[src/rtl/mips_multicycle_ctrl.sv]
// Multicycle MIPS sequencing controller: steps each instruction through
// FETCH/DECODE/EXEC/MEM/WB and drives datapath enables, mux selects and the memory handshake.
module mips_multicycle_ctrl (
    input  logic        clock,
    input  logic        resetN,
    input  logic [5:0]  opcode,
    input  logic [5:0]  funct,
    input  logic        zero,
    input  logic        memAck,
    input  logic        exitReq,
    output logic        pcWrite,
    output logic        irWrite,
    output logic        regWrite,
    output logic        memReq,
    output logic        memWe,
    output logic        memAddrSel,
    output logic        aluSrcA,
    output logic [1:0]  aluSrcB,
    output logic [2:0]  aluOp,
    output logic [1:0]  pcSrc,
    output logic [1:0]  regDst,
    output logic [1:0]  memToReg,
    output logic        syscall,
    output logic        halted,
    output logic        illegal,
    output logic [31:0] instCount
);

    typedef enum logic [2:0] {FETCH, DECODE, EXEC, MEM, WB, HALT} state_t;

    localparam logic [2:0] ALU_AND = 3'b000;
    localparam logic [2:0] ALU_OR  = 3'b001;
    localparam logic [2:0] ALU_ADD = 3'b010;
    localparam logic [2:0] ALU_SUB = 3'b110;
    localparam logic [2:0] ALU_SLT = 3'b111;

    state_t state, nextState;
    logic   retire, illegalHalt, illegalQ;

    logic isR, isJ, isJal, isJr, isNop, isSys, isRalu;
    logic isBeq, isBne, isAddi, isOri, isLw, isSw, toExec;

    function automatic logic [2:0] rAluOp(input logic [5:0] f);
        case (f)
            6'd34:   return ALU_SUB;
            6'd36:   return ALU_AND;
            6'd37:   return ALU_OR;
            6'd42:   return ALU_SLT;
            default: return ALU_ADD;
        endcase
    endfunction

    always_comb begin
        isR    = (opcode == 6'd0);
        isJ    = (opcode == 6'd2);
        isJal  = (opcode == 6'd3);
        isBeq  = (opcode == 6'd4);
        isBne  = (opcode == 6'd5);
        isAddi = (opcode == 6'd8);
        isOri  = (opcode == 6'd13);
        isLw   = (opcode == 6'd35);
        isSw   = (opcode == 6'd43);
        isJr   = isR && (funct == 6'd8);
        isNop  = isR && (funct == 6'd0);
        isSys  = isR && (funct == 6'd12);
        isRalu = isR && (funct == 6'd32 || funct == 6'd34 || funct == 6'd36 ||
                         funct == 6'd37 || funct == 6'd42);
        toExec = isRalu || isSys || isBeq || isBne || isAddi || isOri || isLw || isSw;
    end

    // Everything is forced low while resetN is asserted, so an in-flight memory
    // request is withdrawn asynchronously rather than at the next clock.
    always_comb begin
        pcWrite     = 1'b0;
        irWrite     = 1'b0;
        regWrite    = 1'b0;
        memReq      = 1'b0;
        memWe       = 1'b0;
        memAddrSel  = 1'b0;
        aluSrcA     = 1'b0;
        aluSrcB     = 2'd0;
        aluOp       = ALU_AND;
        pcSrc       = 2'd0;
        regDst      = 2'd0;
        memToReg    = 2'd0;
        syscall     = 1'b0;
        halted      = 1'b0;
        nextState   = state;
        illegalHalt = 1'b0;
        retire      = 1'b0;
        if (resetN) begin
            case (state)
                FETCH: begin
                    memReq  = 1'b1;
                    aluSrcB = 2'd1;
                    aluOp   = ALU_ADD;
                    if (memAck) begin
                        pcWrite   = 1'b1;
                        irWrite   = 1'b1;
                        nextState = DECODE;
                    end
                end
                DECODE: begin
                    aluSrcB = 2'd3;
                    aluOp   = ALU_ADD;
                    if (isJ || isJal) begin
                        pcWrite   = 1'b1;
                        pcSrc     = 2'd2;
                        nextState = FETCH;
                        if (isJal) begin
                            regWrite = 1'b1;
                            regDst   = 2'd2;
                            memToReg = 2'd2;
                        end
                    end else if (isJr) begin
                        pcWrite   = 1'b1;
                        pcSrc     = 2'd3;
                        nextState = FETCH;
                    end else if (isNop) begin
                        nextState = FETCH;
                    end else if (toExec) begin
                        nextState = EXEC;
                    end else begin
                        nextState   = HALT;
                        illegalHalt = 1'b1;
                    end
                end
                EXEC: begin
                    aluSrcA = 1'b1;
                    if (isSys) begin
                        syscall   = 1'b1;
                        nextState = exitReq ? HALT : FETCH;
                    end else if (isRalu) begin
                        aluOp     = rAluOp(funct);
                        nextState = WB;
                    end else if (isAddi || isLw || isSw) begin
                        aluSrcB   = 2'd2;
                        aluOp     = ALU_ADD;
                        nextState = (isAddi) ? WB : MEM;
                    end else if (isOri) begin
                        aluSrcB   = 2'd2;
                        aluOp     = ALU_OR;
                        nextState = WB;
                    end else if (isBeq || isBne) begin
                        aluOp     = ALU_SUB;
                        pcSrc     = 2'd1;
                        pcWrite   = isBeq ? zero : ~zero;
                        nextState = FETCH;
                    end else begin
                        nextState   = HALT;
                        illegalHalt = 1'b1;
                    end
                end
                MEM: begin
                    memReq     = 1'b1;
                    memAddrSel = 1'b1;
                    memWe      = isSw;
                    if (memAck) nextState = isSw ? FETCH : WB;
                end
                WB: begin
                    regWrite  = 1'b1;
                    regDst    = isRalu ? 2'd1 : 2'd0;
                    memToReg  = isLw ? 2'd1 : 2'd0;
                    nextState = FETCH;
                end
                default: begin
                    halted = 1'b1;
                end
            endcase
            // An instruction retires on its last cycle; a syscall exit counts, an illegal halt does not.
            retire = ((nextState == FETCH) && (state != FETCH)) ||
                     ((state == EXEC) && isSys && exitReq);
        end
    end

    assign illegal = illegalQ;

    always_ff @(posedge clock or negedge resetN) begin
        if (!resetN) begin
            state     <= FETCH;
            instCount <= 32'd0;
            illegalQ  <= 1'b0;
        end else begin
            state <= nextState;
            if (retire)      instCount <= instCount + 32'd1;
            if (illegalHalt) illegalQ  <= 1'b1;
        end
    end

endmodule
[config.mk]
export PLATFORM = ihp-sg13g2
export DESIGN_NAME = mips_multicycle_ctrl
export DESIGN_NICKNAME = d
export VERILOG_FILES = /design/src/rtl/mips_multicycle_ctrl.sv
export SDC_FILE = /design/constraint.sdc
export NUM_CORES = 1
export LEC_CHECK = 0
export BUFFER_PORTS_ARGS = -buffer_cell sg13g2_buf_1
export CAP_MARGIN = 20
export CORE_UTILIZATION = 50
export CTS_BUF_LIST = sg13g2_buf_8
export CTS_CLUSTER_DIAMETER = 80
export DETAILED_ROUTE_END_ITERATION = 8
export PLACE_DENSITY = 0.84
export SLEW_MARGIN = 20
export SYNTH_ARGS = -nofsm -noshare
export SYNTH_HDL_FRONTEND = slang
export SYNTH_SLANG_ARGS = --single-unit
[constraint.sdc]
create_clock -name clock -period 4.2 [get_ports clock]
set_clock_uncertainty 0.2 [all_clocks]
set_input_delay 0.84 -clock clock [delete_from_list [all_inputs] [get_ports clock]]
set_output_delay 0.84 -clock clock [all_outputs]
set_load 0.005 [all_outputs]
[ihp-sg13g2_excerpts/config.mk]
# Excerpt of ihp-sg13g2/config.mk
# The design's config.mk overrides what is set with ?=.
export DONT_USE_CELLS += \
sg13g2_lgcp_1 \
sg13g2_sighold \
sg13g2_slgcp_1 \
sg13g2_dfrbp_2
export IO_PLACER_V ?= Metal2
export IO_PLACER_H ?= Metal3
export CORE_MARGIN ?= 17.5
export PLACE_DENSITY ?= 0.65
export MIN_ROUTING_LAYER    ?= Metal2
export MAX_ROUTING_LAYER    ?= Metal5
[ihp-sg13g2_excerpts/tech.lef]
# Excerpt of ihp-sg13g2/lef/sg13g2_tech.lef
LAYER Metal1
  TYPE ROUTING ;
  DIRECTION HORIZONTAL ;
  PITCH 0.42 ;
  WIDTH 0.16 ;
END Metal1
LAYER Metal2
  TYPE ROUTING ;
  DIRECTION VERTICAL ;
  PITCH 0.48 ;
  WIDTH 0.20 ;
END Metal2
LAYER Metal3
  TYPE ROUTING ;
  DIRECTION HORIZONTAL ;
  PITCH 0.42 ;
  WIDTH 0.20 ;
END Metal3
LAYER Metal4
  TYPE ROUTING ;
  DIRECTION VERTICAL ;
  PITCH 0.48 ;
  WIDTH 0.20 ;
END Metal4
LAYER Metal5
  TYPE ROUTING ;
  DIRECTION HORIZONTAL ;
  PITCH 0.42 ;
  WIDTH 0.20 ;
END Metal5
# Excerpt of ihp-sg13g2/lef/sg13g2_stdcell.lef
SITE CoreSite
  CLASS CORE ;
  SIZE 0.48 BY 3.78 ;
END CoreSite
[ihp-sg13g2_excerpts/setRC.tcl]
# Excerpt of ihp-sg13g2/setRC.tcl
# kohm/um and pF/um, for estimates until the routed wires are extracted.
set_layer_rc -layer Metal2 -resistance 2.53519E-03 -capacitance 1.69121E-04
set_layer_rc -layer Metal3 -resistance 1.54329E-03 -capacitance 1.82832E-04
set_layer_rc -layer Metal4 -resistance 6.31424E-04 -capacitance 1.66454E-04
set_layer_rc -layer Metal5 -resistance 6.84051E-04 -capacitance 8.57431E-05
set_wire_rc -signal -resistance 2.07259E-03 -capacitance 1.73072E-04
set_wire_rc -clock -resistance 2.48603E-03 -capacitance 1.44812E-04
[ihp-sg13g2_excerpts/cells.lib]
/* An excerpt, not the whole library; the values are those that the flow read. Cells: for some kinds
   of gate, the type with the most total area after synthesis of run 1. Some cells of the worst
   setup path after layout of run 1 are included. Delay tables are given for some arcs of that path,
   cut to the rows and columns near its slews and loads. Further tables are examples, with their
   first few index points only. Other cells, attributes and tables are omitted. */
/* ihp-sg13g2/lib/sg13g2_stdcell_typ_1p20V_25C.lib */
library (sg13g2_stdcell_typ_1p20V_25C) {
  delay_model : table_lookup;
  capacitive_load_unit (1,pf);
  leakage_power_unit : "1pW";
  time_unit : "1ns";
  voltage_unit : "1V";
  input_threshold_pct_fall : 50;
  input_threshold_pct_rise : 50;
  nom_temperature : 25;
  nom_voltage : 1.2;
  output_threshold_pct_fall : 50;
  output_threshold_pct_rise : 50;
  slew_lower_threshold_pct_fall : 20;
  slew_lower_threshold_pct_rise : 20;
  slew_upper_threshold_pct_fall : 80;
  slew_upper_threshold_pct_rise : 80;
  operating_conditions (sg13g2_stdcell_typ_1p20V_25C) {
    process : 1;
    temperature : 25;
    voltage : 1.2;
  }
  lu_table_template (TIMING_DELAY_7x7ds1) {
    variable_1 : input_net_transition;
    variable_2 : total_output_net_capacitance;
  }
  power_lut_template (passive_POWER_7x1ds1) {
    variable_1 : input_transition_time;
  }
  cell (sg13g2_a21oi_1) {
    area : 9.072;
    pin (Y) {
      direction : "output";
      function : "!((A1*A2)+B1)";
      timing () {
        related_pin : "A2";
        timing_sense : negative_unate;
        timing_type : combinational;
        cell_rise (TIMING_DELAY_7x7ds1) {
          index_1 ("0.0186, 0.0966, 0.174");
          index_2 ("0.001, 0.0234");
          values ( \
            "0.0549455, 0.186451", \
            "0.0831245, 0.219637", \
            "0.100136, 0.247476" \
          );
        }
      }
    }
    pin (A1) {
      direction : "input";
      capacitance : 0.00301392;
    }
    pin (A2) {
      direction : "input";
      capacitance : 0.00304949;
    }
    pin (B1) {
      direction : "input";
      capacitance : 0.00287829;
    }
  }
  cell (sg13g2_and2_1) {
    area : 9.072;
    pin (X) {
      direction : "output";
      function : "(A*B)";
      timing () {
        related_pin : "B";
        timing_sense : positive_unate;
        timing_type : combinational;
        cell_rise (TIMING_DELAY_7x7ds1) {
          index_1 ("0.0186, 0.0966");
          index_2 ("0.001, 0.0234");
          values ( \
            "0.0708644, 0.139707", \
            "0.101782, 0.171414" \
          );
        }
      }
    }
    pin (A) {
      direction : "input";
      capacitance : 0.00254256;
    }
    pin (B) {
      direction : "input";
      capacitance : 0.00253612;
    }
  }
  cell (sg13g2_buf_1) {
    area : 7.2576;
    pin (X) {
      direction : "output";
      function : "A";
      timing () {
        related_pin : "A";
        timing_sense : positive_unate;
        timing_type : combinational;
        cell_fall (TIMING_DELAY_7x7ds1) {
          index_1 ("0.0186, 0.0966");
          index_2 ("0.0234, 0.039");
          values ( \
            "0.107891, 0.142774", \
            "0.142136, 0.177085" \
          );
        }
      }
    }
    pin (A) {
      direction : "input";
      capacitance : 0.00226339;
    }
  }
  cell (sg13g2_dfrbpq_1) {
    area : 48.9888;
    cell_leakage_power : 510.516;
    pin (Q) {
      direction : "output";
      function : "IQ";
    }
    pin (CLK) {
      direction : "input";
      capacitance : 0.00276968;
      internal_power () {
        rise_power (passive_POWER_7x1ds1) {
          index_1 ("0.0186, 0.0966, 0.174");
          values ( \
            "0.0110468, 0.0106605, 0.0106869" \
          );
        }
      }
    }
    pin (D) {
      direction : "input";
      capacitance : 0.00141962;
    }
    pin (RESET_B) {
      direction : "input";
      capacitance : 0.00508666;
    }
    ff (IQ,IQN) {
      clear : "RESET_B'";
      clocked_on : "CLK";
      next_state : "D";
    }
  }
  cell (sg13g2_nand3_1) {
    area : 9.072;
    cell_leakage_power : 87.1848;
    pin (Y) {
      direction : "output";
      function : "!(A*B*C)";
      timing () {
        related_pin : "A";
        timing_sense : negative_unate;
        timing_type : combinational;
        cell_fall (TIMING_DELAY_7x7ds1) {
          index_1 ("0.0186, 0.0966");
          index_2 ("0.001, 0.0234");
          values ( \
            "0.0439296, 0.180243", \
            "0.0694206, 0.217081" \
          );
        }
      }
    }
    pin (A) {
      direction : "input";
      capacitance : 0.00287977;
    }
    pin (B) {
      direction : "input";
      capacitance : 0.00300949;
    }
    pin (C) {
      direction : "input";
      capacitance : 0.00297917;
    }
  }
  cell (sg13g2_nor4_2) {
    area : 21.7728;
    pin (Y) {
      direction : "output";
      function : "!(A+B+C+D)";
      timing () {
        related_pin : "B";
        timing_sense : negative_unate;
        timing_type : combinational;
        cell_rise (TIMING_DELAY_7x7ds1) {
          index_1 ("0.0966, 0.174");
          index_2 ("0.001, 0.0468");
          values ( \
            "0.131772, 0.407908", \
            "0.148284, 0.429142" \
          );
        }
      }
    }
    pin (A) {
      direction : "input";
      capacitance : 0.00575888;
    }
    pin (B) {
      direction : "input";
      capacitance : 0.00571716;
    }
    pin (C) {
      direction : "input";
      capacitance : 0.00567206;
    }
    pin (D) {
      direction : "input";
      capacitance : 0.00553397;
    }
  }
  cell (sg13g2_or2_1) {
    area : 9.072;
    pin (X) {
      direction : "output";
      function : "(A+B)";
      timing () {
        related_pin : "B";
        timing_sense : positive_unate;
        timing_type : combinational;
        cell_rise (TIMING_DELAY_7x7ds1) {
          index_1 ("0.0186, 0.0966");
          index_2 ("0.001, 0.0234, 0.039");
          values ( \
            "0.0521907, 0.117816, 0.161141", \
            "0.0863646, 0.152687, 0.196159" \
          );
        }
      }
    }
    pin (A) {
      direction : "input";
      capacitance : 0.00246875;
    }
    pin (B) {
      direction : "input";
      capacitance : 0.00229712;
    }
  }
  cell (sg13g2_xnor2_1) {
    area : 14.5152;
    cell_leakage_power : 194.767;
    pin (Y) {
      direction : "output";
      function : "!(A^B)";
    }
    pin (A) {
      direction : "input";
      capacitance : 0.00562179;
    }
    pin (B) {
      direction : "input";
      capacitance : 0.00508831;
    }
  }
}
Yosys cells after proc, flatten, opt, wreduce, memory -nomap -nowiden --
Index checks and enable logic that the tools add are counted.
Storage, ports and cells: bits in registers 36, output and inout port bits 53, input bits 17
Operators by class: bitwise operators 1, reductions and logical operators 31, add/subtract/negate cells 1, mux-type cells 89, equality and inequality tests 19
Operator list (count):
- 2-to-1 mux 3 bit | 21
- 2-to-1 mux 1 bit | 46
- equality test 6 bit, second input constant | 7
- adder 32 x 1 -> 32 bit, second input constant | 1
- equality test 6 x 4 -> 1 bit, second input constant | 4
- 2-to-1 mux 2 bit | 12
- logical OR 1 bit | 16
- case mux 3 bit (5 select lines) | 1
- equality test 6 x 2 -> 1 bit, second input constant | 2
- equality test 6 x 3 -> 1 bit, second input constant | 2
- zero test 6 bit | 2
- case mux 2 bit (2 select lines) | 3
- case mux 3 bit (4 select lines) | 1
- logical AND 1 bit | 7
- equality test 3 x 2 -> 1 bit, second input constant | 2
- zero test 3 bit | 2
- case mux 2 bit (3 select lines) | 1
- case mux 3 bit (2 select lines) | 1
- OR reduction 5 bit | 1
- case mux 1 bit (2 select lines) | 2
- OR reduction 2 bit | 2
- equality test 3 x 1 -> 1 bit, second input constant | 1
- equality test 3 bit, second input constant | 1
- case mux 1 bit (3 select lines) | 1
- 2 further kinds | 2

Logic depth before layout (Yosys ltp) --
Gate-level depths: netlist of run 1.
depth in word-level cells 23, mapped depth 11, depth with buffers taken out 8

Worst setup path before layout of run 1 --
OpenSTA, ideal clock, no wires.
path type input -> output, start input opcode[3], end output aluOp[1], data arrival time 1638 ps, path slack 1522 ps, stages on the path 7, path buffers 1, cells stage by stage buf_8 nor4_2 and2_1 and2_1 nand3_1 a21oi_1 or2_1
On the way: word-level cells in the longest chain between the ends 9
RTL lines:
- start, declared | RTL line 6 | input logic [5:0] opcode,
- equality test 6 x 3 -> 1 bit (on tied branches) | RTL line 57, 58
- logical OR 1 bit | RTL line 144 | end else if (isBeq || isBne) begin
- 2-to-1 mux 3 bit | RTL line 144
- 2-to-1 mux 3 bit | RTL line 140 | end else if (isOri) begin
- 2-to-1 mux 3 bit | RTL line 136 | end else if (isAddi || isLw || isSw) begin
- 2-to-1 mux 3 bit | RTL line 133 | end else if (isRalu) begin
- 2-to-1 mux 3 bit * | RTL line 130 | if (isSys) begin
- case mux 3 bit (2 select lines) * | RTL line 92 | case (state)
- 2-to-1 mux 3 bit * | RTL line 91 | if (resetN) begin
- end, declared | RTL line 19 | output logic [2:0] aluOp,
Mark *: on every way between the ends. The rest lies on a longest branch, timed or not.

Final worst setup path of run 1 --
start input opcode[5], end output aluOp[1]
Same word-level chain as after synthesis.

Use of the excerpt's cells after synthesis of run 1 --
Cells by type:
- dfrbpq_1 | count 36, total area 1763.6 sq um
- xnor2_1 | count 33, total area 479.0 sq um
- nand3_1 | count 27, total area 244.9 sq um
- and2_1 | count 13, total area 117.9 sq um
- a21oi_1 | count 9, total area 81.6 sq um
- buf_1 | count 5, total area 36.3 sq um
- nor4_2 | count 1, total area 21.8 sq um
- or2_1 | count 2, total area 18.1 sq um
- types not in the excerpt (21) | count 144, total area 1469.6 sq um
- total | count 270, total area 4232.9 sq um

Worst setup path after layout of run 1, arc by arc --
With extracted wires. A load is pins plus wire; the timer also models wire resistance, so a delay can differ from the table's value at that load.
Launch: path type input -> output, arrival at the input port 0.8400 ns
Arcs:
- buf_1 | arc A -> X, edge in and out fall -> fall, wire delay to the input 0.0000 ns, slew at the input 0.0000 ns, fanout 8, load 0.0334 pF, arc delay 0.1220 ns, arrival at the output 0.9620 ns
- nor4_2 | arc B -> Y, edge in and out fall -> rise, wire delay to the input 0.0003 ns, slew at the input 0.1087 ns, fanout 8, load 0.0350 pF, arc delay 0.3394 ns, arrival at the output 1.3017 ns
- and2_1 | arc A -> X, edge in and out rise -> rise, wire delay to the input 0.0008 ns, slew at the input 0.3415 ns, fanout 3, load 0.0134 pF, arc delay 0.1916 ns, arrival at the output 1.4941 ns
- and2_1 | arc B -> X, edge in and out rise -> rise, wire delay to the input 0.0002 ns, slew at the input 0.0720 ns, fanout 4, load 0.0146 pF, arc delay 0.1342 ns, arrival at the output 1.6284 ns
- nand3_1 | arc A -> Y, edge in and out rise -> fall, wire delay to the input 0.0001 ns, slew at the input 0.0718 ns, fanout 1, load 0.0057 pF, arc delay 0.0913 ns, arrival at the output 1.7199 ns
- a21oi_1 | arc A2 -> Y, edge in and out fall -> rise, wire delay to the input 0.0001 ns, slew at the input 0.0952 ns, fanout 1, load 0.0031 pF, arc delay 0.0957 ns, arrival at the output 1.8156 ns
- or2_1 | arc B -> X, edge in and out rise -> rise, wire delay to the input 0.0000 ns, slew at the input 0.0800 ns, fanout 1, load 0.0043 pF, arc delay 0.0889 ns, arrival at the output 1.9045 ns
- buf_1 | arc A -> X, edge in and out rise -> rise, wire delay to the input 0.0001 ns, slew at the input 0.0314 ns, fanout 1, load 0.0091 pF, arc delay 0.0789 ns, arrival at the output 1.9835 ns
End of the path: data arrival time 1.9836 ns, data required time 3.1600 ns, path slack 1.1764 ns

==> out/metrics.csv, run 1 <==
stage;metric;value;unit
status;outcome;complete, no violations;
global_routing;gr-usage-all-layers;7.458;%
global_routing;antenna_found_initial;0;
cts;clock_latency;0.17;ns
worst_hold_path;worstHoldStart;instCount[31];
detailed_routing;drc_errors;0;
setup_path;required;3.16;ns
synthesis;synth_top_cell_by_area;dfrbpq_1;
placed_design;io_buffers;69;
worst_hold_path;hp-class;flip-flop to flip-flop;
synthesis;synth_seq_area_share;41.66;%
floorplan;n_tap_cell;0;
layout;antenna_cells;0;
cts;post-cts-setup-buffer-count;0;
synthesis;yosys_warnings;1;
sta;finalSetupViolations;0;
pwr;vdd_drop_max;1.741;mV
floorplan;chipWidth;127.0;um
setup_path;crit_chain;buf_1 > nor4_2 > and2_1 > and2_1 > nand3_1 > a21oi_1 > or2_1 > buf_1;
worst_hold_path;hold_end;instCount[31];
sta;finalMaxSlewViolations;0;
detailed_routing;first_pass_iters;4;
detailed_routing;wl_metal4;170;um
layout;syn2layout_area_growth;15.26;%
cts;ctsResizeCount;0;
setup_path;crit_path_max_fanout;8;
setup_path;critical_path_class;primary input to primary output;
layout;postLayoutCellArea;4879;um2
setup_path;crit_slowest_cell;nor4_2;
synthesis;synth_nets;287;
pwr;power_density;207.0;nW/um2
layout;nets;370;
sta;slew_headroom;86.38;%
detailed_routing;viasPerCell;6.082;
sta;layout_min_cycle_time;3.024;ns
setup_path;cpPeakStageDelay;0.34;ns
floorplan;core_area;7971;um2
global_routing;grt_max_degree;9;
global_routing;grt_overflow;0;
placed_design;pre_cts_slack;1.176;ns
detailed_routing;final_antenna_net_count;0;
sta;fin_setup_tns;0;ns
cts;cts_buffers;9;
synthesis;syn_avg_cell_area;15.68;um2
global_routing;grt_pass1_vias;2156;
synthesis;synth_top_area_share;41.66;%
synthesis;synth_cell_types;29;
detailed_routing;routed_wl;8.591;mm
floorplan;die_area;16130;um2
detailed_routing;drtIter0Drc;176;
cts;holdBufCountCts;0;
run;cap_violations;0;
cts;cts.root.buffer_cell;buf_8;
synthesis;synth_cells;270;
synthesis;synth_seq_cells;36;
floorplan;dieHeight;127.0;um
sta;fmax;330.7;MHz
floorplan;initial_core_util;53.11;%
layout;fill_cells;442;
layout;drive_gt1_share;3.099;%
cts;path_clk_slew;0.02;ns
layout;multiInputGateArea;2197;um2
sta;period_share;71.99;%
pwr;p_leak;213.1;nW
detailed_routing;routed-wl-metal3;3.604;mm
synthesis;syn_area;4233;um2
cts;clk_path_buf_depth;2;
detailed_routing;vias;2159;
setup_path;rr_startpoint;state[1];
layout;regArea;1764;um2
placed_design;place_area;4645;um2
sta;hold_viol;0;
sta;hold_slack;0.07325;ns
setup_path;crit_arrival;1.98;ns
placed_design;place.gp.congestion;0.4800;
sta;drv_fanout;0;
setup_path;r2r_slack;1.97;ns
setup_path;cp-end-kind;primary output;
setup_path;crit_path_start_kind;primary input;
setup_path;timing.rr.end;instCount[20];
cts;cts.sinks;36;
placed_design;place_hpwl;6.983;mm
global_routing;grt_pass1_wl;13.72;mm
sta;rsz0062_at_grt;false;
setup_path;rr_worst_depth;12;
pwr;power;1.010;mW
detailed_routing;wire_per_inst;24.20;um
worst_hold_path;hold_depth;1;
cts;h-tree-depth;3;
cts;cts_tree;built;
sta;tightest_slew;0.3415;ns
synthesis;synth.area.top_cells;dfrbpq_1 42%, xnor2_1 11%, nand3_1 5.8%;
detailed_routing;highest_layer;Metal5;
detailed_routing;drt-metal2-wl;4.813;mm
sta;fin_ws;1.176;ns
floorplan;num_io_pins;70;
floorplan;fp-row-count;23;
[power by group]
part	internal [mW]	switching [mW]
clock	0.160	0.0889
combinational	0.0863	0.136
sequential	0.512	0.0276
[final cells by class]
type                            count  share of cell area [%]
Sequential cell                    36                   36.15
Multi-Input combinational cell    209                   45.04
Clock buffer                        9                   4.351
Inverter                           11                   1.227
Clock inverter                      4                  0.4463
Timing Repair Buffer               86                   12.79
[stage by stage]
| step | utilization, % | std cells |
|---|---|---|
| global route | 61.21 | 355 |
| detailed placement | 58.27 | 342 |
| global placement | 58.27 | 342 |
| floorplan | - | 270 |
| CTS | 61.21 | 355 |
| finish | 61.21 | 355 |
[logic make-up (layout without fill, tap and decap cells)]
kind of cell,count (synthesis),in the layout,synth area share (%)
DFF,36,36,41.66
and+or+nand+nor,140,140,31.59
AOI/OAI and AO/OA,35,35,8.656
xor gates and xnor gates,34,34,11.66
buffers and inverters,25,110,6.430
[registers in the layout, summed over array words and instances, names as in the netlist]
name	count
state	3
illegal	1
instCount	32
[synth_stat cells (all sizes together)]
library cell and n:
nor2 18, and3 6, nand4 12, nand3b 4
nor4 2, o21ai 13, inv 11, nand2b 9
xor2 1, nand2 20, nand3 27, a21oi 9
dfrbpq 36, a22oi 3, nor3 8, and2 13
a221oi 4, or3 2, nor2b 7, xnor2 33
and4 10, buf 14, or2 2, a21o 6
[worst max-delay path, delay by kind of cell]
kind,cells,cell delay (ns)
compound gates,1,0.10
buf+inv,2,0.20
simple gates,5,0.84
[layer usage]
layer,vias up,GRT usage [%]
Metal1,1134,-
Metal2,973,20.02
Metal3,49,10.91
Metal4,3,0
Metal5,-,0
[cell usage in the layout (no fill, tap or decap)]
master    instances
o21ai_1          13
a21oi_1           9
nor4_2            1
nor2b_1           7
a21o_1            6
dfrbpq_1         36
and3_1            6
a221oi_1          4
inv_1            15
nand3_1          27
nand3b_1          4
xor2_1            1
nor4_1            1
nand2b_1          9
nor2_1           18
or2_1             2
buf_8             9
and4_2            1
buf_1            86
and4_1            9
a22oi_1           3
nand4_1          12
nand2_1          20
or3_1             2
and2_1           13
nor3_1            8
xnor2_1          33
[worst max path at each step]
stage          startpoint       endpoint  slack, ns  cells after the start
3_5_place_dp    opcode[5]  instCount[20]       1.18                     11
2_1_floorplan   opcode[3]       aluOp[1]       1.52                      7
3_3_place_gp    opcode[5]  instCount[20]       1.17                     11
6_report        opcode[5]       aluOp[1]       1.18                      8
4_1_cts            resetN        pcWrite       1.20                      9
5_1_grt            resetN        pcWrite       1.03                      9
(Power assumes the default switching activity.)
==> run 2, diff against run 1 <==
--- a/config.mk
+++ b/config.mk
@@ -5,13 +5,14 @@
 export SDC_FILE = /design/constraint.sdc
 export NUM_CORES = 1
 export LEC_CHECK = 0
+export ABC_AREA = 1
 export BUFFER_PORTS_ARGS = -buffer_cell sg13g2_buf_1
 export CAP_MARGIN = 20
 export CORE_UTILIZATION = 50
 export CTS_BUF_LIST = sg13g2_buf_8
 export CTS_CLUSTER_DIAMETER = 80
 export DETAILED_ROUTE_END_ITERATION = 8
-export PLACE_DENSITY = 0.84
+export PLACE_DENSITY = 0.86
 export SLEW_MARGIN = 20
 export SYNTH_ARGS = -nofsm -noshare
 export SYNTH_HDL_FRONTEND = slang
==> constraint.sdc (replaced) <==
create_clock -name clock -period 2.78 [get_ports clock]
set_clock_uncertainty 0.2 [all_clocks]
set_input_delay 0.556 -clock clock [delete_from_list [all_inputs] [get_ports clock]]
set_output_delay 0.556 -clock clock [all_outputs]
set_load 0.005 [all_outputs]
==> run 2 against run 1 <==
Compared with the run above: worst setup slack worse by 0.82 ns; via count is 18% higher; clock-buffer cell count unchanged; critical endpoint is now instCount[14]; global-route usage about the same; highest routed layer is now Metal4; clock power increased by 53%; sequential cell count is the same; largest power group unchanged; die area is 5.6% higher; core utilization grew 1.3 points.
==> out/metrics.csv, run 2 <==
stage;metric;value;unit;change
status;outcome;complete, no violations;;
sta;fin_setup_tns;0;ns;unchanged
sta;rsz0062_at_grt;false;;
sta;drv_fanout;0;;unchanged
layout;final_cell_mix;137 x nand2_1, 81 x buf_1, 43 x inv_1;;
cts;ctsResizeCount;0;;unchanged
pwr;p_leak;226.0;nW;+6.0%
global_routing;use_metal4;0;%;unchanged
run;cap_violations;0;;unchanged
synthesis;synth_nets;387;;+35%
synthesis;yosysMostFrequentCell;nand2_1;;
detailed_routing;vias;2546;;+18%
placed_design;place_hpwl;7.490;mm;+7.3%
setup_path;crit_slowest_cell;a21oi_1;;
pwr;swShare;24.59;%;-0.40 points
cts;path_clk_slew;0.03;ns;about the same
layout;drive_gt1_share;4.130;%;+1.0 points
synthesis;synth_seq_area_share;38.68;%;-3.0 points
global_routing;use_metal3;10.95;%;+0.033 points
detailed_routing;routed-wl-metal3;3.769;mm;+4.6%
sta;fmax;412.4;MHz;
global_routing;gr-usage-all-layers;7.456;%;about the same
synthesis;syn_avg_cell_area;12.32;um2;-21%
layout;nets;475;;+28%
global_routing;grt_pass1_wl;14.85;mm;+8.2%
cts;holdBufCountCts;0;;unchanged
detailed_routing;wl_metal4;144;um;-15%
global_routing;metal2_usage;20.06;%;+0.037 points
detailed_routing;viasPerCell;5.535;;-9.0%
setup_path;crit_path_start_kind;primary input;;
layout;postLayoutCellArea;5391;um2;+10%
synthesis;syn_area;4560;um2;+7.7%
detailed_routing;first_pass_iters;4;;unchanged
cts;clk_path_buf_depth;2;;unchanged
pwr;power;1.515;mW;+50%
cts;post-cts-setup-buffer-count;0;;unchanged
pwr;internal-power;1.143;mW;+51%
layout;syn2layout_area_growth;18.23;%;
sta;slew_headroom;82.69;%;-3.7 points
layout;layout_commonest_cell;nand2_1;;
detailed_routing;drtIter0Drc;128;;-27%
floorplan;fp-row-count;24;;+4.3%
placed_design;place.gp.congestion;0.5188;;+8.1%
synthesis;synth_top_cell_by_area;dfrbpq_1;;
cts;cts_tree;built;;
sta;tightest_slew;0.4339;ns;+0.09244 ns
synthesis;ys.flop_type;dfrbpq_1;;
layout;largest_register_ffs;32;;unchanged
global_routing;grt_overflow;0;;unchanged
cts;cts.sinks;36;;unchanged
global_routing;grt_busiest_layer;Metal2;;
sta;hold_slack;0.07985;ns;+0.006600 ns
sta;period_share;87.23;%;
cts;cts_buffers;9;;unchanged
pwr;vdd_drop_max;3.098;mV;+78%
detailed_routing;wire_per_inst;19.77;um;-18%
floorplan;dieHeight;130.5;um;+2.7%
setup_path;cpPeakStageDelay;0.35;ns;about the same
setup_path;crit_chain;buf_1 > nor3_1 > nand2b_1 > nor2b_2 > nand3b_1 > nand2_1 > nor2_1 > nor2b_1 > nor2_1 > nand2_1 > a21oi_1 > buf_2 > nand2_1 > nand2_1;;
pwr;p_seq_share;52.6;%;-0.8 points
floorplan;core_area;8622;um2;+8.2%
placed_design;place_area;5157;um2;+11%
synthesis;synth_seq_cells;36;;unchanged
synthesis;synth_cells;370;;+37%
setup_path;critical_path_class;primary input to flip-flop;;
synthesis;synth.area.top_cells;dfrbpq_1 39%, nand2_1 22%, nor2_1 4.8%;;
sta;layout_min_cycle_time;2.425;ns;
pwr;power.switching;372.6;uW;+48%
layout;top_register;instCount;;
cts;h-tree-depth;3;;unchanged
setup_path;required;2.63;ns;-0.53 ns
placed_design;dp_cells;447;;+31%
placed_design;io_buffers;69;;unchanged
setup_path;crit_path_max_fanout;7;;-1
sta;finalMaxSlewViolations;0;;unchanged
setup_path;cp_common_cell;nand2_1;;
global_routing;antenna_found_initial;0;;unchanged
floorplan;die_area;17030;um2;+5.6%
setup_path;crit_arrival;2.28;ns;+0.30 ns
layout;fin_cells;460;;+30%
sta;hold_viol;0;;unchanged
synthesis;synth_cell_types;24;;-17%
floorplan;initial_core_util;52.88;%;-0.22 points
worst_hold_path;hp-class;flip-flop to flip-flop;;
detailed_routing;routed_wl;9.095;mm;+5.9%
cts;clock_latency;0.17;ns;about the same
synthesis;yosys_warnings;1;;unchanged
global_routing;grt_max_degree;9;;unchanged
pwr;power_density;281.1;nW/um2;+36%
pwr;p_clk_share;25.1;%;+0.5 points
floorplan;num_io_pins;70;;unchanged
pwr;pwr-share-comb;22.3;%;+0.3 points
floorplan;chipWidth;130.5;um;+2.7%
layout;antenna_cells;0;;unchanged
detailed_routing;drc_errors;0;;unchanged
detailed_routing;final_antenna_net_count;0;;unchanged
setup_path;cp-end-kind;flip-flop;;
floorplan;n_tap_cell;0;;unchanged
sta;finalSetupViolations;0;;unchanged
cts;cts.root.buffer_cell;buf_8;;
global_routing;grt_pass1_vias;2490;;+15%
detailed_routing;drt-metal2-wl;5.180;mm;+7.6%
synthesis;synthTopCellsByCount;137 x nand2_1, 39 x inv_1, 36 x dfrbpq_1;;
synthesis;synth_top_area_share;38.68;%;-3.0 points
run 2: changes by cell type in the layout (fill, tap and decap cells not counted), sizes merged, moves of 5 or more:
cell | before | now
o21ai | 13 | 8
and3 | 6 | 0
nand2 | 20 | 139
xor2 | 1 | 11
and4 | 10 | 0
xnor2 | 33 | 14
nand3 | 27 | 20
nor3 | 8 | 14
inv | 15 | 43
nand4 | 12 | 18
nand2b | 9 | 4
and2 | 13 | 1
nor2 | 18 | 31
run 2: metal layers:
layer | vias up | part of all wire [%]
Metal5 | - | 0
Metal4 | 0 | 1.6
Metal3 | 46 | 41
Metal2 | 1120 | 57
Metal1 | 1380 | -
run 2: power by group through the flow:
stage / clock network (mW) / logic [mW] / registers, mW
after floorplan: 0 / 0.210 / 0.796
after CTS: 0.387 / 0.338 / 0.798
final: 0.380 / 0.337 / 0.798
after global placement: 0 / 0.329 / 0.802
after global routing: 0.409 / 0.380 / 0.804
after detailed placement: 0 / 0.337 / 0.804
run 2: cells by family (layout without fill, tap and decap cells):
logic type / count (synthesis) / after routing / synth area share (%)
AOI/OAI and AO/OA: 24 / 24 / 5.053
xor gates and xnor gates: 25 / 25 / 7.959
buffers and inverters: 47 / 137 / 6.208
DFF: 36 / 36 / 38.68
and+or+nand+nor: 238 / 238 / 42.10
run 2: worst paths after layout:
path | cells after the start | from | end | slack [ns]
setup / recovery | 14 | opcode[4] | instCount[14] | 0.35
hold / removal | 2 | illegal | illegal | 0.08
setup reg to reg | 11 | instCount[0] | instCount[31] | 0.68
hold reg to reg | 2 | illegal | illegal | 0.08
max in group asynchronous | 5 | resetN | illegal | 0.98
min in group asynchronous | 2 | resetN | instCount[16] | 0.67
run 2: area by class of cell:
cell class / instances / area, um2
Sequential cell: 36 / 1764
Clock buffer: 9 / 212.3
Multi-Input combinational cell: 287 / 2513
Inverter: 39 / 212.3
Fill cell: 471 / 3231
Timing Repair Buffer: 85 / 667.7
Clock inverter: 4 / 21.77
run 2: per-stage QoR:
step                      util [%]  setup slack [ns]
after floorplan                  -            0.7320
after global placement       59.81            0.3243
after detailed placement     59.81            0.2134
after CTS                    62.52            0.3886
after global routing         62.52            0.1664
final                        62.52            0.3549
run 2: worst max-delay path, delay by kind of cell:
| family | cells | cell delay (ns) |
|---|---|---|
| compound gates | 1 | 0.35 |
| buf+inv | 2 | 0.28 |
| simple gates | 11 | 1.08 |
==> run 3, diff against run 2 <==
--- a/config.mk
+++ b/config.mk
@@ -12,7 +12,7 @@
 export CTS_BUF_LIST = sg13g2_buf_8
 export CTS_CLUSTER_DIAMETER = 80
 export DETAILED_ROUTE_END_ITERATION = 8
-export PLACE_DENSITY = 0.86
+export PLACE_DENSITY = 0.83
 export SLEW_MARGIN = 20
 export SYNTH_ARGS = -nofsm -noshare
 export SYNTH_HDL_FRONTEND = slang
==> constraint.sdc (replaced) <==
create_clock -name clock -period 2.25 [get_ports clock]
set_clock_uncertainty 0.2 [all_clocks]
set_input_delay 0.45 -clock clock [delete_from_list [all_inputs] [get_ports clock]]
set_output_delay 0.45 -clock clock [all_outputs]
set_load 0.005 [all_outputs]
==> run 3 against run 2 <==
Compared with the run above: clock power up 23%; critical endpoint is now aluOp[1]; cell area up 1.2%; power up 23%; die area unchanged.
==> out/metrics.csv, run 3 (same netlist as run 2, synthesis figures left out) <==
stage;metric;value;unit;change
layout;drive_gt1_share;5.330;%;+1.2 points
global_routing;grt_pass1_wl;14.97;mm;+0.82%
global_routing;grt_max_degree;9;;unchanged
sta;layout_min_cycle_time;2.085;ns;
setup_path;rr_worst_depth;10;;-1
sta;slew_headroom;85.94;%;+3.2 points
pwr;power.switching;457.0;uW;+23%
pwr;p_seq_share;53.0;%;+0.4 points
floorplan;initial_core_util;52.88;%;unchanged
floorplan;dieHeight;130.5;um;unchanged
sta;tightest_slew;0.3525;ns;-0.08139 ns
setup_path;critical_path_class;primary input to primary output;;
global_routing;grt_overflow;0;;unchanged
layout;layout_commonest_cell;nand2_1;;
setup_path;crit_slowest_cell;nand2_1;;
global_routing;grt_pass1_vias;2522;;+1.3%
pwr;internal-power;1.408;mW;+23%
setup_path;startpoint;opcode[4];;
cts;clk_path_buf_depth;2;;unchanged
floorplan;die_area;17030;um2;unchanged
setup_path;timing.rr.end;instCount[29];;
global_routing;antenna_found_initial;0;;unchanged
detailed_routing;first_pass_iters;4;;unchanged
setup_path;cpPeakStageDelay;0.16;ns;-0.19 ns
detailed_routing;vias;2584;;+1.5%
detailed_routing;drtIter0Drc;167;;+30%
pwr;power_density;342.0;nW/um2;+22%
floorplan;n_tap_cell;0;;unchanged
worst_hold_path;hp-class;flip-flop to flip-flop;;
floorplan;core_area;8622;um2;unchanged
cts;holdBufCountCts;0;;unchanged
cts;post-cts-setup-buffer-count;0;;unchanged
run;cap_violations;0;;unchanged
layout;syn2layout_area_growth;19.62;%;
placed_design;place.gp.congestion;0.4907;;-5.4%
sta;finalSetupViolations;0;;unchanged
cts;ctsResizeCount;0;;unchanged
detailed_routing;routed_wl;9.163;mm;+0.75%
detailed_routing;wire_per_inst;19.54;um;-1.2%
placed_design;place_hpwl;7.452;mm;-0.50%
setup_path;cp-end-kind;primary output;;
placed_design;io_buffers;69;;unchanged
floorplan;num_io_pins;70;;unchanged
sta;hold_viol;0;;unchanged
pwr;p_leak;215.5;nW;-4.6%
pwr;swShare;24.50;%;-0.094 points
cts;cts.sinks;36;;unchanged
setup_path;rr_startpoint;instCount[1];;
sta;finalMaxSlewViolations;0;;unchanged
layout;top_register;instCount;;
cts;cts_tree;built;;
status;outcome;complete, no violations;;
pwr;vdd_drop_max;7.476;mV;+140%
setup_path;r2r_slack;0.30;ns;-0.38 ns
cts;cts.root.buffer_cell;buf_8;;
setup_path;crit_arrival;1.43;ns;-0.85 ns
layout;postLayoutCellArea;5454;um2;+1.2%
sta;fmax;479.7;MHz;
cts;path_clk_slew;0.02;ns;about the same
setup_path;crit_path_start_kind;primary input;;
detailed_routing;final_antenna_net_count;0;;unchanged
floorplan;fp-row-count;24;;unchanged
pwr;p_clk_share;25.1;%;about the same
placed_design;place_area;5204;um2;+0.91%
global_routing;gr-usage-all-layers;7.520;%;+0.065 points
floorplan;chipWidth;130.5;um;unchanged
setup_path;crit_chain;buf_1 > nor3_2 > nand2b_1 > nor2b_2 > nand2_1 > inv_1 > nand2_1 > nand3_1 > a21o_1 > buf_1;;
layout;largest_register_ffs;32;;unchanged
layout;fin_cells;469;;+2.0%
placed_design;dp_cells;456;;+2.0%
setup_path;required;1.60;ns;-1.03 ns
layout;nets;484;;+1.9%
layout;antenna_cells;0;;unchanged
layout;final_cell_mix;137 x nand2_1, 85 x buf_1, 43 x inv_1;;
sta;period_share;92.65;%;
layout;fill_cells;498;;+5.7%
sta;rsz0062_at_grt;false;;
cts;cts_buffers;9;;unchanged
cts;h-tree-depth;3;;unchanged
sta;fin_setup_tns;0;ns;unchanged
pwr;pwr-share-comb;21.9;%;-0.4 points
detailed_routing;drc_errors;0;;unchanged
detailed_routing;viasPerCell;5.510;;-0.46%
setup_path;crit_path_max_fanout;6;;-1
worst_hold_path;worstHoldStart;illegal;;
cts;clock_latency;0.17;ns;about the same
setup_path;worstSetupEndpoint;aluOp[1];;
sta;drv_fanout;0;;unchanged
## run 3: changes by cell type in the layout (fill, tap and decap cells not counted), sizes merged
cell | previous run | this run
buf | 94 | 103
## run 3: worst max-delay path: cells and delay by family
family          cells  cell delay [ns]
buf+inv             3             0.23
simple gates        6             0.64
compound gates      1             0.10
## run 3: worst min path at each step
stage | slack [ns] | cells after the start | endpoint
after detailed placement | 0.08 | 2 | illegal
after CTS | 0.09 | 2 | illegal
final | 0.09 | 2 | illegal
after global routing | 0.14 | 1 | instCount[0]
after floorplan | 0.07 | 2 | illegal
after global placement | 0.08 | 2 | illegal
## run 3: cell type report
cell class	instances	area (um2)	share of cell area (%)
clock inverter	4	21.77	0.3992
sequential	36	1764	32.34
multi-input combinational	287	2520	46.21
clock buffer	9	212.3	3.892
timing repair buffer	94	723.9	13.27
inverter	39	212.3	3.892
## run 3: layer usage
| layer | up-vias | global-route usage, % | part of all wire, % | wire length, um |
|---|---|---|---|---|
| Metal1 | 1398 | - | - | - |
| Metal3 | 68 | 11.19 | 41 | 3724 |
| Metal5 | - | 0 | 0 | 0 |
| Metal4 | 0 | 0.05481 | 2.5 | 226 |
| Metal2 | 1118 | 19.98 | 57 | 5212 |
## run 3: power by group through the flow
stage | combinational (mW) | sequential (mW) | clock, mW
6_report | 0.409 | 0.988 | 0.468
5_1_grt | 0.464 | 0.996 | 0.503
4_1_cts | 0.405 | 0.988 | 0.475
3_5_place_dp | 0.405 | 0.993 | 0
3_3_place_gp | 0.396 | 0.992 | 0
2_1_floorplan | 0.260 | 0.983 | 0
## run 3: through the flow
| stage | setup slack, ns | power, mW | hold WS, ns | utilization, % |
|---|---|---|---|---|
| 3_3_place_gp | 0.07885 | 1.388 | 0.08409 | 60.35 |
| 4_1_cts | 0.1280 | 1.868 | 0.09262 | 63.07 |
| 2_1_floorplan | 0.3080 | 1.243 | 0.06701 | - |
| 6_report | 0.1654 | 1.865 | 0.09239 | 63.26 |
| 3_5_place_dp | -0.04466 | 1.398 | 0.08480 | 60.35 |
| 5_1_grt | 0.02834 | 1.963 | 0.1361 | 63.26 |
